<file path="src/rtl/uart_rx_param.sv">
// Runtime-configurable UART receiver, break detection under UART_RX_BREAK_DET_EN.
// Latency: m_valid_o rises one clk after WEND (mid final stop bit).
// Backpressure: one-word holding register; a frame arriving while it is full is dropped with overrun_o.
module uart_rx_param #(
  parameter int DATA_W = 8,
  parameter int RATIO  = 8,
  parameter int DIV_W  = 16
) (
  input  logic              clk,
  input  logic              rst,
  input  logic              rx_i,
  input  logic [DIV_W-1:0]  baud_div_i,
  input  logic [3:0]        data_bits_i,
  input  logic [1:0]        parity_mode_i,
  input  logic              stop2_i,
  output logic [DATA_W-1:0] m_data_o,
  output logic              m_valid_o,
  input  logic              m_ready_i,
  output logic              parity_err_o,
  output logic              frame_err_o,
  output logic              overrun_o,
  output logic              busy_o,
  output logic              break_o
);

  localparam int TW = $clog2(RATIO);
  localparam logic [TW-1:0] T_S0   = TW'(RATIO/2 - 1);
  localparam logic [TW-1:0] T_S1   = TW'(RATIO/2);
  localparam logic [TW-1:0] T_VOTE = TW'(RATIO/2 + 1);
  localparam logic [TW-1:0] T_LAST = TW'(RATIO - 1);

  typedef enum logic [2:0] {IDLE, RSTRB, RDT, RPARB, RSTB1, RSTB2, WEND} state_t;

  state_t            state, state_nxt;
  logic              rx_meta, rxs, rxs_d;
  logic [DIV_W-1:0]  presc;
  logic [TW-1:0]     tcnt;
  logic              tick, vote_tick, end_tick, start;
  logic              s0, s1, vote;
  logic [4:0]        nbits, nbits_clamp, bit_cnt;
  logic [1:0]        pmode;
  logic              pen, stop2_l;
  logic [DATA_W-1:0] shreg;
  logic              perr, ferr, wend_wr;
`ifdef UART_RX_BREAK_DET_EN
  logic              allz, brk;
`endif

  assign tick      = (presc == '0);
  assign vote_tick = tick && (tcnt == T_VOTE);
  assign end_tick  = tick && (tcnt == T_LAST);
  assign vote      = (s0 & s1) | (s0 & rxs) | (s1 & rxs);
  assign start     = (state == IDLE) && rxs_d && !rxs;
  assign pen       = (pmode == 2'b01) || (pmode == 2'b10);
  assign busy_o    = (state != IDLE);

  always_comb begin
    nbits_clamp = {1'b0, data_bits_i};
    if (data_bits_i < 4'd5)
      nbits_clamp = 5'd5;
    else if ({1'b0, data_bits_i} > 5'(DATA_W))
      nbits_clamp = 5'(DATA_W);
  end

`ifdef UART_RX_BREAK_DET_EN
  assign wend_wr = (state == WEND) && !brk;
`else
  assign wend_wr = (state == WEND);
  assign break_o = 1'b0;
`endif

  always_ff @(posedge clk) begin
    if (rst) state <= IDLE;
    else     state <= state_nxt;
  end

  always_comb begin
    state_nxt = state;
    case (state)
      IDLE:  if (start) state_nxt = RSTRB;
      RSTRB: begin
        if (vote_tick && vote) state_nxt = IDLE;
        else if (end_tick)     state_nxt = RDT;
      end
      RDT:   if (end_tick && (bit_cnt == nbits)) state_nxt = pen ? RPARB : RSTB1;
      RPARB: if (end_tick) state_nxt = RSTB1;
      // Stop bits hand over at mid-bit so back-to-back frames can resync.
      RSTB1: begin
        if (vote_tick) begin
          state_nxt = stop2_l ? RSTB2 : WEND;
`ifdef UART_RX_BREAK_DET_EN
          if (allz && !vote) state_nxt = WEND;
`endif
        end
      end
      RSTB2: if (vote_tick) state_nxt = WEND;
      WEND: begin
`ifdef UART_RX_BREAK_DET_EN
        if (!brk || rxs) state_nxt = IDLE;
`else
        state_nxt = IDLE;
`endif
      end
      default: state_nxt = IDLE;
    endcase
  end

  always_ff @(posedge clk) begin
    if (rst) begin
      rx_meta      <= 1'b1;
      rxs          <= 1'b1;
      rxs_d        <= 1'b1;
      presc        <= '0;
      tcnt         <= '0;
      s0           <= 1'b0;
      s1           <= 1'b0;
      nbits        <= 5'd5;
      pmode        <= 2'b00;
      stop2_l      <= 1'b0;
      bit_cnt      <= '0;
      shreg        <= '0;
      perr         <= 1'b0;
      ferr         <= 1'b0;
      m_data_o     <= '0;
      m_valid_o    <= 1'b0;
      parity_err_o <= 1'b0;
      frame_err_o  <= 1'b0;
      overrun_o    <= 1'b0;
`ifdef UART_RX_BREAK_DET_EN
      allz         <= 1'b1;
      brk          <= 1'b0;
      break_o      <= 1'b0;
`endif
    end else begin
      rx_meta   <= rx_i;
      rxs       <= rx_meta;
      rxs_d     <= rxs;
      overrun_o <= 1'b0;
`ifdef UART_RX_BREAK_DET_EN
      break_o   <= 1'b0;
`endif

      if (start) begin
        presc <= baud_div_i;
        tcnt  <= '0;
      end else if (tick) begin
        presc <= baud_div_i;
        tcnt  <= (tcnt == T_LAST) ? '0 : tcnt + 1'b1;
      end else begin
        presc <= presc - 1'b1;
      end

      if (tick && (tcnt == T_S0)) s0 <= rxs;
      if (tick && (tcnt == T_S1)) s1 <= rxs;

      if (start) begin
        nbits   <= nbits_clamp;
        pmode   <= parity_mode_i;
        stop2_l <= stop2_i;
        bit_cnt <= '0;
        shreg   <= '0;
        perr    <= 1'b0;
        ferr    <= 1'b0;
`ifdef UART_RX_BREAK_DET_EN
        allz    <= 1'b1;
        brk     <= 1'b0;
`endif
      end

      if (vote_tick) begin
        case (state)
          RDT: begin
            shreg   <= shreg | (DATA_W'(vote) << bit_cnt);
            bit_cnt <= bit_cnt + 1'b1;
`ifdef UART_RX_BREAK_DET_EN
            if (vote) allz <= 1'b0;
`endif
          end
          RPARB: begin
            // pmode[1] is set only for odd parity, which expects an XOR of 1
            perr <= (^shreg) ^ vote ^ pmode[1];
`ifdef UART_RX_BREAK_DET_EN
            if (vote) allz <= 1'b0;
`endif
          end
          RSTB1: begin
            if (!vote) ferr <= 1'b1;
`ifdef UART_RX_BREAK_DET_EN
            if (allz && !vote) begin
              brk     <= 1'b1;
              break_o <= 1'b1;
            end
`endif
          end
          RSTB2: if (!vote) ferr <= 1'b1;
          default: ;
        endcase
      end

      if (wend_wr) begin
        if (!m_valid_o || m_ready_i) begin
          m_data_o     <= shreg;
          parity_err_o <= perr;
          frame_err_o  <= ferr;
          m_valid_o    <= 1'b1;
        end else begin
          overrun_o <= 1'b1;
        end
      end else if (m_valid_o && m_ready_i) begin
        m_valid_o <= 1'b0;
      end
    end
  end

endmodule

</file>
<file path="config.mk">
export PLATFORM = ihp-sg13g2
export DESIGN_NAME = uart_rx_param
export DESIGN_NICKNAME = d
export VERILOG_FILES = /design/src/rtl/uart_rx_param.sv
export SDC_FILE = /design/constraint.sdc
export NUM_CORES = 1
export LEC_CHECK = 0
export BUFFER_PORTS_ARGS = -buffer_cell sg13g2_buf_2
export CELL_PAD_IN_SITES_DETAIL_PLACEMENT = 0
export CELL_PAD_IN_SITES_GLOBAL_PLACEMENT = 1
export CORE_UTILIZATION = 30
export DETAILED_ROUTE_END_ITERATION = 12
export PLACE_DENSITY = 0.56
export SETUP_SLACK_MARGIN = 0.5
export SLEW_MARGIN = 25
export SYNTH_ARGS = -nofsm -noshare
export SYNTH_HDL_FRONTEND = slang
export SYNTH_SLANG_ARGS = --single-unit
</file>
<file path="constraint.sdc">
create_clock -name clk -period 1.9 [get_ports clk]
set_input_delay 0.57 -clock clk [delete_from_list [all_inputs] [get_ports clk]]
set_output_delay 0.57 -clock clk [all_outputs]
set_load 0.05 [all_outputs]
</file>
# [Word level (Yosys, flattened, before mapping)]
# Cells that the tools add are included.
[classes] bitwise=9 n_eq_ne=20 n_mux=32 n_reduce_logical=24 magnitude_cmp=2 n_addsub=3 shifts=1
[ops] op="$mux W16" count=2
[ops] op="$mux W3" count=9
[ops] op="$mux W8" count=3
[ops] op="$eq A3 B3 Y1 const B" count=6
[ops] op="$pmux W3 S6" count=1
[ops] op="$logic_not A16 Y1" count=1
[ops] op="$sub A16 B1 Y16 const B" count=1
[ops] op="$mux W5" count=3
[ops] op="$mux W1" count=11
[ops] op="$ne A2 B2 Y1 const B" count=5
[ops] op="$eq A3 B2 Y1 const B" count=3
[ops] op="$logic_and A1 B1 Y1" count=9
[ops] op="$mux W4" count=2
[ops] op="$or A8 B8 Y8" count=1
[ops] op="$reduce_xor A8 Y1" count=1
[ops] op="$shl A1 B5 Y8" count=1
[ops] op="$reduce_and A6 Y1" count=1
[ops] op="$reduce_or A2 Y1" count=3
[ops] op="$add A5 B1 Y5 const B" count=1
[ops] op="$eq A5 B5 Y1" count=1
[ops] op="$gt A4 B4 Y1 const B" count=1
[ops] op="$lt A4 B3 Y1 const B" count=1
[ops] op="$reduce_and A2 Y1" count=2
[ops] op="$add A3 B1 Y3 const B" count=1
[ops] op="other kinds (15)" count=21
[totals] output_inout_bits=14 wordCells=111 reg_bits=62 inputBits=27

# [Depth between registers and ports, before layout]
# Gate-level depths: netlist (run 1).
[depth] depth_word=7 ltp_mapped=8 ltp_nobuf=6

# [Least setup slack after synthesis (run 1)]
# Ideal clock, no wire load.
[synth_path] kind="reg-to-reg" start="register state[2]" end="register presc[8]" t_required_ns=1.776 setup_ns=0.124 stages_incl_launch_ff=9 synth_period_minus_slack_ns=1.415 t_arrival_ns=1.291 path_buffers=2 slack_ns=0.485 path_cell_list="dfrbpq_1 -> buf_4 -> nor3_1 -> inv_1 -> nor2_1 -> nor2_1 -> buf_2 -> o21ai_1 -> nor2_1"
[synth_via] elab_chain_len=4
[synth_rtl] element="from (decl)" line="34" rtl="state_t state, state_nxt;"
[synth_rtl] element="from (signal assigned)" line="74" rtl="else state <= state_nxt;"
[synth_rtl] element="$logic_not A3 Y1" line="53" rtl="assign start = (state == IDLE) && rxs_d && !rxs;"
[synth_rtl] element="$logic_and A1 B1 Y1 (2 in series)" line="53"
[synth_rtl] element="$mux W16" line="143" rtl="if (start) begin"
[synth_rtl] element="to (signal assigned)" line="144" rtl="presc <= baud_div_i;"
[synth_rtl] element="to (signal assigned)" line="147" rtl="presc <= baud_div_i;"
[synth_rtl] element="to (signal assigned)" line="150" rtl="presc <= presc - 1'b1;"
[synth_rtl] element="to (decl)" line="36" rtl="logic [DIV_W-1:0] presc;"
# Every way passes these cells.
# A chain may end at the register's enable or synchronous reset.

# [Worst setup path in the final report (run 1)]
[layout_path] start="register state[1]" end="output port busy_o"
[layout_via] elab_chain_len=1
[layout_rtl] element="$reduce_bool A3 Y1" line="55" rtl="assign busy_o = (state != IDLE);"
[layout_rtl] element="to (decl)" line="22" rtl="output logic busy_o,"
# Every way passes these cells.

==> run summary, run 1 <==
Clock-pin slew was measured on the worst setup and hold paths at 30 ps. For the number of buffers on the longest clock path, the log shows 2. For the residual antenna-violating net count after detailed routing, the log shows 0.

The final layout contains routed wiring with a total length of 10720 um. For this design the top-level I/O count stands at 41. In this run the horizontal extent of the chip is 173.0 um.

Synthesis handed over a netlist of 353 instances. The floorplan has 36 rows. The number of buffers inserted by port buffering was 39. After layout, the minimum clock period comes to 1359 ps. In this run the most critical hold path is launched from rx_meta. 0 antenna diodes ended up in the layout.

The maximum level of the CTS H-tree is 4, and the depth of the most critical reg-to-reg path is 7. The worst hold path belongs to the class reg2reg. The number of iterations in the first detailed-routing pass came out at 4. Number of well-tap cells placed: 0. The number of instances on the worst hold path is 1, and the fraction of the yosys area taken by sequential cells is 52.32%. For this configuration, the core starts out at a cell density of 30.57%. The minimum setup slack among reg-to-reg paths was 570 ps; the number of nets at the end of the flow was 526. Hold timing on the final database bottoms out at a slack of 288.8 ps. At the worst endpoint, the required time is 1330 ps. Counting the buffers created by CTS gives 17.

The clock tree root driver cell is buf_4. Summing every instance area after synthesis gives 5712 um2. The number of max-slew violations in the final report is 0, and the global routing usage on Metal2 is 11.58%. The cell type with the largest total area after synthesis is dfrbpq_1. The tools report the count of distinct cell types in the synthesized netlist as 30. The share of total power dissipated in the clock network is 25.7%. The first global-routing pass estimated 17160 um of wire.

The post-route netlist has 20.20% of its cells at a drive strength greater than 1. The average via count per standard cell was 5.124; the max-cap check violation count was 0. In the global route stage, overall resource usage came out at 5.088%.

For the global placer's final weighted congestion, the log shows 0.4786. The endpoint with the worst hold slack was rxs. Setup violations remaining at the end of the flow were counted as 0.

The internal portion of the total power is 0.003003 W. The worst setup path is launched from a flip-flop. For the final database, setup skew stands at 7.640 ps.

The tools report the switching power as 0.0009133 W. Yosys instantiated no cell more often than dfrbpq_1. The total number of yosys warnings is 1, and the relative slew slack is 90.24%.

Across all layers, the routed design uses 2562 vias. The flow ran to the end, but the final reports show violations. The portion of total power attributed to sequential cells is 52.8%, and the core region area is 18680 um2.

In the synthesized netlist the dominant register cell turns out to be dfrbpq_1. The final reports fail on fanout limit. The number of hold buffers added after CTS was 0.

After the first detailed-routing iteration, the DRC count stood at 63. Data on the critical path arrives at its endpoint at 790 ps. The post-synthesis register bit count is 61.

By area the synthesized netlist is led by dfrbpq_1, nand2_1, xnor2_1, o21ai_1, nor2_1. The tools report the sink count of the clock tree as 61. The area growth from synthesis to layout is 28.30%. For the number of max-fanout violations in the final report, the log shows 1. The worst setup path is captured at an output pin. Summed over all failing endpoints, the final setup total negative slack is 0 ps.

The startpoint identified for the worst register-to-register timing path is presc[10]. The fraction of synthesized cell area taken by the top area cell type was 52.32%. The detail-routed net length per standard cell works out to 21.43 um.

The run gives 0 as the initial antenna violation count. Number of hold-slack violations in the final timing report: 0. The worst setup path is of the reg2out kind.

In the global route stage, Metal3 resource usage came out at 9.010%. The endpoint identified for the worst register-to-register timing path is bit_cnt[4]. Clock latency on the worst-skew pair, taken at its later pin, is 330 ps.

The die is 173.0 um tall. The logs give 2712 for the number of global-route vias before repair and 0 for the residual DRC count. TritonCTS built the clock tree. The slew at the pin closest to its max-slew limit was 244.7 ps.

Of the total power, combinational logic draws 21.5%. Static timing analysis puts the maximum clock frequency at 735.7 MHz. Largest net degree at the start of global routing: 17.

The biggest fanout along the worst timing path works out to 3. Setup repair after global routing could not meet its margin everywhere. The full die area is 29920 um2, and the final clock period utilization by the worst path is 71.54%. Dividing the synthesized area by the synthesized cell count gives 16.18 um2. Across the VDD grid, the largest voltage drop is 6.170 mV.

Counting instances in the post-synthesis netlist gives the leading cell types as dfrbpq_1, nand2_1, nor2_1. The placed wire-length estimate after detailed placement was 8093 um. Power spread over the standard cell area amounts to 534.4 nW/um2. The total overflow left after global routing is 0.

For this design the static power due to leakage is 732.3 nW. For this run, global-route usage on Metal4 was measured as 0%. The routing layer with the top usage in global route was Metal2. The switching share of power works out to 23.32%.
-- layer usage --
layer,up-vias,wire (um)
Metal2,1085,5541
Metal1,1467,-
Metal5,-,0
Metal3,10,5109
Metal4,0,64
-- worst max-delay path, stage by stage (launching register included) --
cell      delay (ps)
dfrbpq_2         190
nor3_2           110
inv_2             70
buf_8            100
-- how the worst max path moves through the flow --
stage                     startpoint         end  cells after the start
after floorplan             presc[0]  bit_cnt[4]                      6
after global placement      presc[0]  bit_cnt[4]                      7
after detailed placement    presc[0]  bit_cnt[4]                      7
after CTS                   state[0]      busy_o                      3
after global routing       presc[10]  bit_cnt[3]                      8
final                       state[1]      busy_o                      3
-- timing repair --
action / 4_1_cts / 5_1_grt
pin swaps: 3 / 17
resized for setup: 15 / 29
setup buffers: 5 / 11
endpoints found under the setup margin: 28 / 39
-- sequential cells by signal (all words and copies together) (netlist names) --
register      cells
stop2_l           1
nbits             4
ferr              1
s1                1
m_data_o          8
rx_meta           1
shreg             8
m_valid_o         1
rxs               1
rxs_d             1
overrun_o         1
pmode             2
s0                1
presc            16
state             3
frame_err_o       1
bit_cnt           5
perr              1
parity_err_o      1
tcnt              3
-- power by group through the flow --
stage          Combinational (W)  Sequential, W  Clock, W
2_1_floorplan           0.000518        0.00204         0
6_report                0.000841        0.00207   0.00101
3_3_place_gp            0.000683        0.00207         0
4_1_cts                 0.000728        0.00206   0.00104
5_1_grt                 0.000948        0.00208   0.00109
3_5_place_dp            0.000679        0.00207         0
-- stage by stage --
step	total power (W)	cell area [um2]	util [%]	setup slack [ps]	instances
after floorplan	0.002561	6151	-	550.4	413
after global placement	0.002753	6575	35.20	388.1	464
after detailed placement	0.002752	6575	35.20	388.0	464
after CTS	0.003829	7111	38.06	400.0	489
after global routing	0.004120	7328	39.23	450.8	500
final	0.003917	7328	39.23	540.8	500
-- layout make-up --
cell class / instances / area, um2
fillers: 1231 / 11350
flip-flops and latches: 61 / 3003
multi-input cells: 268 / 2676
repair buffers: 82 / 751.2
tie cells: 62 / 450.0
clock buffers: 17 / 391.9
inverters: 7 / 39.92
clock inverters: 3 / 16.33
-- logic make-up after synthesis --
group / Yosys count / share of synthesized area (%)
other: 2 / 0.2541
AND/OR/NAND/NOR: 182 / 27.54
multiplexers: 4 / 1.271
AO/OA/AOI/OAI: 58 / 9.656
flip-flops: 61 / 52.32
buffers and inverters: 22 / 2.859
XOR/XNOR: 24 / 6.099
-- cells in the final DEF, fill, tap and decap left out, drive strengths merged --
master  Yosys  layout
xor2        7       7
and2        5       5
xnor2      17      17
nand4       2       2
mux2        4       4
nand2      60      60
nor2b       8       8
or4         3       3
a22oi       1       1
nand3b      3       3
or2         8       8
tielo       1       1
a21oi      26      26
dfrbpq     61      61
a21o        2       2
nor3       24      24
buf        15      99
inv         7      10
tiehi       1      61
o21ai      27      27
a221oi      2       2
nand2b     16      16
nand3       8       8
nor4        9       9
and3        3       3
nor2       33      33
Power figures use the tool's default switching activity.
==> inputs of run 2 (changes only) <==
--- a/config.mk
+++ b/config.mk
@@ -10,7 +10,7 @@
 export CELL_PAD_IN_SITES_GLOBAL_PLACEMENT = 1
 export CORE_UTILIZATION = 30
 export DETAILED_ROUTE_END_ITERATION = 12
-export PLACE_DENSITY = 0.56
+export PLACE_DENSITY = 0.59
 export SETUP_SLACK_MARGIN = 0.5
 export SLEW_MARGIN = 25
 export SYNTH_ARGS = -nofsm -noshare
==> constraint.sdc (replaced) <==
create_clock -name clk -period 1.2 [get_ports clk]
set_input_delay 0.36 -clock clk [delete_from_list [all_inputs] [get_ports clk]]
set_output_delay 0.36 -clock clk [all_outputs]
set_load 0.05 [all_outputs]
==> run 2 against run 1 <==
Net effect:
- the flow finishes with violations (fanout limit, setup timing)
- worst hold slack got worse by 98 ps
- clock-buffer cell count increased by 12
- global-route usage increased by 0.51 points
- worst setup slack got worse by 600 ps
- combinational power increased by 130%
- sequential share of layout area decreased by 6.6 points
- first-iteration DRC count increased by 54%
- clock power increased by 75%
- critical path type unchanged
- critical endpoint unchanged
- largest power group unchanged
==> run summary, run 2 (synthesis results as in run 1) <==
The global routing usage summed across all routing layers came out at 5.596% (+0.51 points). For the number of buffers on the longest clock path, the log shows 2 (unchanged). The sum of Metal4 wire segment lengths after detailed routing was 115 um (+80%); the final wirelength was 12100 um (+13%). The sink count of the clock tree was 61 (unchanged); the worst ir drop on vdd was 13.74 mV (+120%). The signal on the critical path passes through buf_8 -> nor3_2 -> inv_4 -> buf_8. The tools report the detailed-routing wirelength on Metal2 as 6635 um (+20%). The run gives 0% (unchanged) as the Metal4 routing resource usage after global routing.

Global-route wire length before repair: 19270 um (+12%). TritonCTS built the clock tree. The worst clock skew on the final layout was 9.439 ps (+1.799 ps); the number of DRC markers in iteration 0 was 97 (+54%).

The checks that failed: fanout limit, setup timing. The tools report the launching element type of the critical path as a flip-flop. The placement row count came out at 36 (unchanged).

For the final worst setup slack, the log shows -59.43 ps (-600.2 ps). The number of well-tap cells placed was 0 (unchanged). The register with the most flip-flops in the final layout is presc.

The via count of the routed design was 2946 (+15%); the areal power density over the cells was 785.5 nW/um2 (+47%). Final setup violation count: 22 (+22). The routing layer with the top usage in global route is Metal2.

The run gives 17 (unchanged) as the largest net degree at the start of global routing. In the layout the commonest cells are buf_1, tiehi, buf_8. The logs give 515 (+11%) for the cell count after placement and 588 (+18%) for the final standard cell count with taps included and fillers excluded. The largest stage delay on the critical path is 200 ps (about the same), and the cell leakage power is 666.1 nW (-9.0%).

The global placer's final weighted congestion is 0.4814 (+0.59%). For the residual DRC count, the log shows 0 (unchanged). The placed wire-length estimate after detailed placement came out at 8784 um (+8.5%).

Share of final-layout standard cells stronger than drive strength 1: 34.86% (+15 points). Number of placed I/O pins: 41 (unchanged). The latest clock arrival within the worst-skew pair is 340 ps (about the same). The detail-routed net length per standard cell is 20.58 um (-4.0%), and the worst endpoint required time is 840 ps (-490 ps). Number of nets at the end of the flow: 602 (+14%). The amount of wire on Metal3 after detailed routing was 5343 um (+4.6%); the core region area was 18680 um2 (unchanged). The tools report the highest achievable clock rate as 794.0 MHz. The root buffer cell chosen for the clock tree is buf_4. The signed area change from the synthesized netlist to the final layout came out at 54.10%. The run gives 0 (unchanged) as the number of max-slew violations in the final report.

The biggest fanout along the worst timing path works out to 3 (unchanged). The number of buffers inserted by port buffering works out to 39 (unchanged). The starting utilization of the core area is 30.57% (unchanged), and the critical path data arrival time is 900 ps (+110 ps). Full die area: 29920 um2 (unchanged). The global routing usage on Metal2 came out at 13.59% (+2.0 points).

The critical path class is reg2out. The final antenna diode count was 0 (unchanged). The chip width was 173.0 um (unchanged).

The final critical path takes up 105.0% of the cycle. The residual antenna-violating net count after detailed routing is 0 (unchanged). The endpoint type of the worst setup path was an output pin.

Most prevalent standard cell on the critical path: buf_8. The min-delay analysis places its worst path in the category in2reg. Most common library cell in the layout ignoring fill and taps: buf_1.

The slew at the pin closest to its max-slew limit works out to 230.0 ps (-14.69 ps). The run finished, with violations left. The clock-pin slew of the registers on the worst-case setup and hold paths is 30 ps (about the same), and the floorplan die height is 173.0 um (unchanged). The initial antenna violation count came out at 0 (unchanged). For this design, the slowest cell found on the critical path is dfrbpq_2.

The number of global-route vias before repair is 3151 (+16%), and the global-route congestion overflow total is 0 (unchanged). The final-layout fill cell count is 1158 (-5.9%), and the Metal3 track demand over resource is 9.261% (+0.25 points). The number of buffers created by CTS came out at 17 (unchanged).

The number of hold-slack violations in the final timing report was 0 (unchanged). The pre-CTS setup slack came out at -140.8 ps (-528.8 ps). The tools report the number of iterations in the first detailed-routing pass as 4 (unchanged). The number of flip-flops in the largest register is 16 (unchanged). The minimum period implied by the final worst setup slack is 1259 ps.

The average via count per standard cell was 5.010 (-2.2%). The run gives 1 (unchanged) as the number of max-fanout violations in the final report. The category of cells accounting for the largest share of critical-path delay was buffers and inverters.

Setup repair after global routing could not meet its margin everywhere. The maximum level of the CTS H-tree came out at 4 (unchanged). The count of buffering cells on the critical path with inverters included is 3 (+1), and the relative slew slack is 90.83% (+0.59 points). For the max-cap check violation count, the log shows 0 (unchanged). The largest registers in the layout are presc: 16 flops, m_data_o: 8 flops, shreg: 8 flops.
[run 2: changes by cell type in the layout (fill, tap and decap cells not counted), sizes merged]
cell / change
buf: +88
[run 2: layout make-up]
class                           count  area [um2]  area share, %
Timing Repair Buffer              158        1822          20.70
Inverter                            7       48.99         0.5566
Multi-Input combinational cell    268        2961          33.64
Sequential cell                    61        3025          34.36
Tie cell                           62       450.0          5.112
Clock buffer                       29       479.0          5.442
Clock inverter                      3       16.33         0.1855
[run 2: path summary, 6_finish.rpt]
path,startpoint,end,slack (ps),cells past startpoint
max reg2reg,presc[1],state[1],-60,8
max,state[2],busy_o,-60,4
min reg2reg,rx_meta,rxs,290,1
min,rx_i,rx_meta,190,2
[run 2: power by group]
group | switching [W] | internal, W | total [W]
Combinational | 0.000944 | 0.000986 | 0.00193
Sequential | 0.000104 | 0.00311 | 0.00321
Clock | 0.000646 | 0.00112 | 0.00177
Total | 0.00169 | 0.00522 | 0.00691
[run 2: layer usage]
layer / vias to the layer above / part of all wire (%)
Metal4: 2 / 0.95
Metal3: 31 / 44
Metal5: - / 0.058
Metal2: 1282 / 55
Metal1: 1631 / -
[run 2: worst reg2reg max path: cells and delay by family, from the launching register on]
kind,cells,stage delay [ps]
buffers and inverters,2,210
AO/OA/AOI/OAI,2,200
flip-flops,1,190
AND/OR/NAND/NOR,4,510
[run 2: per-stage QoR]
step / cell area [um2] / setup TNS (ps) / hold WS (ps) / total power [W] / util (%)
after floorplan: 6483 / -703.1 / 271.3 / 0.004137 / -
after global placement: 7185 / -1145 / 277.1 / 0.004658 / 38.46
after detailed placement: 7185 / -1413 / 280.2 / 0.004663 / 38.46
after CTS: 8500 / -812.2 / 177.0 / 0.006869 / 45.50
after global routing: 8802 / -4005 / 150.0 / 0.007268 / 47.12
final: 8802 / -787.0 / 190.6 / 0.006914 / 47.12
[run 2: repair_timing]
| item | in CTS | in global routing |
|---|---|---|
| endpoints found under the hold margin | 0 | 0 |
| setup buffers | 30 | 11 |
| resized for setup | 103 | 38 |
| cloned | 0 | 0 |
| pin swaps | 38 | 18 |
| endpoints found under the setup margin | 71 | 71 |
| hold buffers | 0 | 0 |
==> inputs of run 3 (changes only) <==
--- a/config.mk
+++ b/config.mk
@@ -8,6 +8,7 @@
 export BUFFER_PORTS_ARGS = -buffer_cell sg13g2_buf_2
 export CELL_PAD_IN_SITES_DETAIL_PLACEMENT = 0
 export CELL_PAD_IN_SITES_GLOBAL_PLACEMENT = 1
+export CORE_ASPECT_RATIO = 0.8
 export CORE_UTILIZATION = 30
 export DETAILED_ROUTE_END_ITERATION = 12
 export PLACE_DENSITY = 0.59
==> run 3 against run 2 <==
Net effect:
- the run still ends with fanout limit, setup timing unresolved
- critical endpoint is now state[1]
- global-route usage grew 0.20 points
- combinational power down 3%
- via count is 0.10% lower
- power is 16% higher
- highest routed layer unchanged
- non-clock buffer count rose by 6
- critical path depth increased by 5
- clock-buffer cell count stayed put
==> run summary, run 3 (synthesis results as in run 1) <==
The run gives 12180 um (+0.62%) as the final wirelength. The largest net degree at the start of global routing was 17 (unchanged). TritonCTS built the clock tree.

The number of buffers inserted by port buffering came out at 39 (unchanged). Number of hold-slack violations in the final timing report: 0 (unchanged). The full die area is 29980 um2 (+0.20%). The global placer's final weighted congestion is 0.4687 (-2.6%).

Minimum period implied by the final worst setup slack: 1312 ps (+52.59 ps). In the layout the commonest cells are buf_1, tiehi, dfrbpq_1. The number of buffers on the longest clock path is 2 (unchanged), and the floorplan die height is 158.4 um (-8.4%). For the worst endpoint required time, the log shows 1360 ps (+520 ps). The worst ir drop on vdd came out at 31.41 mV (+130%). The run gives -112.0 ps (-52.59 ps) as the final worst setup slack.

The number of DRC markers in iteration 0 is 142 (+46%). The cell leakage power was 650.2 nW (-2.4%). The slew at the pin closest to its max-slew limit was 250.5 ps (+20.46 ps); the pre-CTS setup slack was -205.5 ps (-64.70 ps). The logs give 5.792% (+0.20 points) for the global routing usage summed across all routing layers and 18580 um2 (-0.54%) for the core region area. Placement row count: 32 (-11%). The share of final-layout standard cells stronger than drive strength 1 came out at 31.65% (-3.2 points). The tools report the sum of Metal4 wire segment lengths after detailed routing as 124 um (+7.8%).

The residual antenna-violating net count after detailed routing is 0 (unchanged), and the storage element area is 3019 um2 (-0.18%). Final antenna diode count: 0 (unchanged). The areal power density over the cells was 867.2 nW/um2 (+10%).

The number of max-fanout violations in the final report was 1 (unchanged); the final cell utilization of the core was 49.64% (+2.5 points). The initial antenna violation count is 0 (unchanged). The worst min-delay path category was in2reg. The biggest fanout along the worst timing path works out to 8 (+5). Setup repair after global routing could not meet its margin everywhere.

The final clock period utilization by the worst path was 109.3% (+4.4 points); the amount of wire on Metal3 after detailed routing was 5846 um (+9.4%). The chip width is 189.3 um (+9.4%), and the detail-routed net length per standard cell is 20.50 um (-0.40%). Final standard cell count with taps included and fillers excluded: 594 (+1.0%). The tools report the highest achievable clock rate as 762.2 MHz (-4.0%). The via count of the routed design came out at 2943 (-0.10%). The cell count after placement is 519 (+0.78%), and the worst clock skew on the final layout is 4.878 ps (-4.561 ps). The latest clock arrival within the worst-skew pair was 300 ps (-40 ps). STA classifies the critical path endpoint as a flip-flop. The tools report the max-cap check violation count as 0 (unchanged).

The number of well-tap cells placed came out at 0 (unchanged). The total area of multi-input combinational cells is 2858 um2 (-3.5%), and the number of buffers created by CTS is 17 (unchanged). Most common library cell in the layout ignoring fill and taps: buf_1. The number of max-slew violations in the final report is 0 (unchanged), and the tightest hold margin is 231.7 ps (+41.02 ps). The critical path class was reg2reg. The most critical setup path has its startpoint at presc[3].

Clock-pin slew of the registers on the worst-case setup and hold paths: 30 ps (about the same). Register with the most flip-flops: presc. The number of global-route vias before repair was 3251 (+3.2%); the overall power after layout was 0.007998 W (+16%). The final-layout fill cell count was 1113 (-3.9%). The flow ran to the end, but the final reports show violations.

The starting utilization of the core area was 30.74% (+0.17 points); the final setup violation count was 29 (+32%). The checks that failed: fanout limit, setup timing. In this run the clock root is driven by a buf_8.

The number of iterations in the first detailed-routing pass was 4 (unchanged); the residual DRC count was 0 (unchanged). The sink count of the clock tree came out at 61 (unchanged). The largest registers in the layout are presc: 16 flops, m_data_o: 8 flops, shreg: 8 flops. The worst register-to-register path begins at presc[3]. The tools report the number of placed I/O pins as 41 (unchanged). The average via count per standard cell was 4.955 (-1.1%); the relative slew slack was 90.01% (-0.82 points).

The detailed-routing wirelength on Metal2 was 6199 um (-6.6%). The tools report the launch instance of the worst min-delay path as rx_i. The area growth from synthesis to layout is 61.47%. Global-route wire length before repair: 19450 um (+0.97%). The critical path data arrival time is 1480 ps (+580 ps), and the number of flip-flops in the largest register is 16 (unchanged). The worst setup path is launched from a flip-flop. The number of nets at the end of the flow is 608 (+1.0%).

The maximum level of the CTS H-tree is 4 (unchanged), and the placed wire-length estimate after detailed placement is 8910 um (+1.4%). The global-route congestion overflow total was 0 (unchanged).
run 3: power breakdown:
group	switching [W]	total [W]	internal (W)
clock network	0.000810	0.00292	0.00211
registers	0.0000936	0.00321	0.00312
logic	0.000876	0.00187	0.000990
run 3: stage by stage:
stage	TNS [ps]	area [um2]
detailed placement	-2946	7221
global route	-6039	9223
floorplan	-703.1	6483
global placement	-3129	7221
finish	-1572	9223
CTS	-2678	8914
run 3: layout make-up:
| cell class | count | area share [%] |
|---|---|---|
| clock buffers | 29 | 9.069 |
| multi-input cells | 268 | 30.99 |
| inverters | 7 | 0.4722 |
| tie cells | 62 | 4.879 |
| flip-flops and latches | 61 | 32.74 |
| repair buffers | 164 | 21.68 |
| clock inverters | 3 | 0.1771 |
run 3: worst paths after layout:
check	slack, ps	cells past startpoint	end
max	-110	9	state[1]
min	230	2	rx_meta
max reg2reg	-110	9	state[1]
min reg2reg	290	1	rxs
run 3: what timing repair did:
| item | in CTS | in global routing |
|---|---|---|
| gates resized for setup | 95 | 35 |
| setup endpoints to repair | 74 | 74 |
| hold buffers | 0 | 0 |
| setup buffers | 32 | 11 |
| pin swaps | 24 | 9 |
run 3: critical path: stages, from the launching register on:
cell and delay, ps:
dfrbpq_2 190, nor4_2 170, nand3_1 130, buf_4 140
buf_2 90, nor3_2 90, a221oi_1 110, buf_1 100
nor2_1 70, a221oi_1 80
run 3: layer usage:
metal   vias to the layer above  part of all wire (%)  GRT usage, %
Metal1                     1654                     -             -
Metal2                     1257                    51         13.02
Metal3                       30                    48         10.36
Metal4                        2                   1.0             0
Metal5                        -                 0.049             0
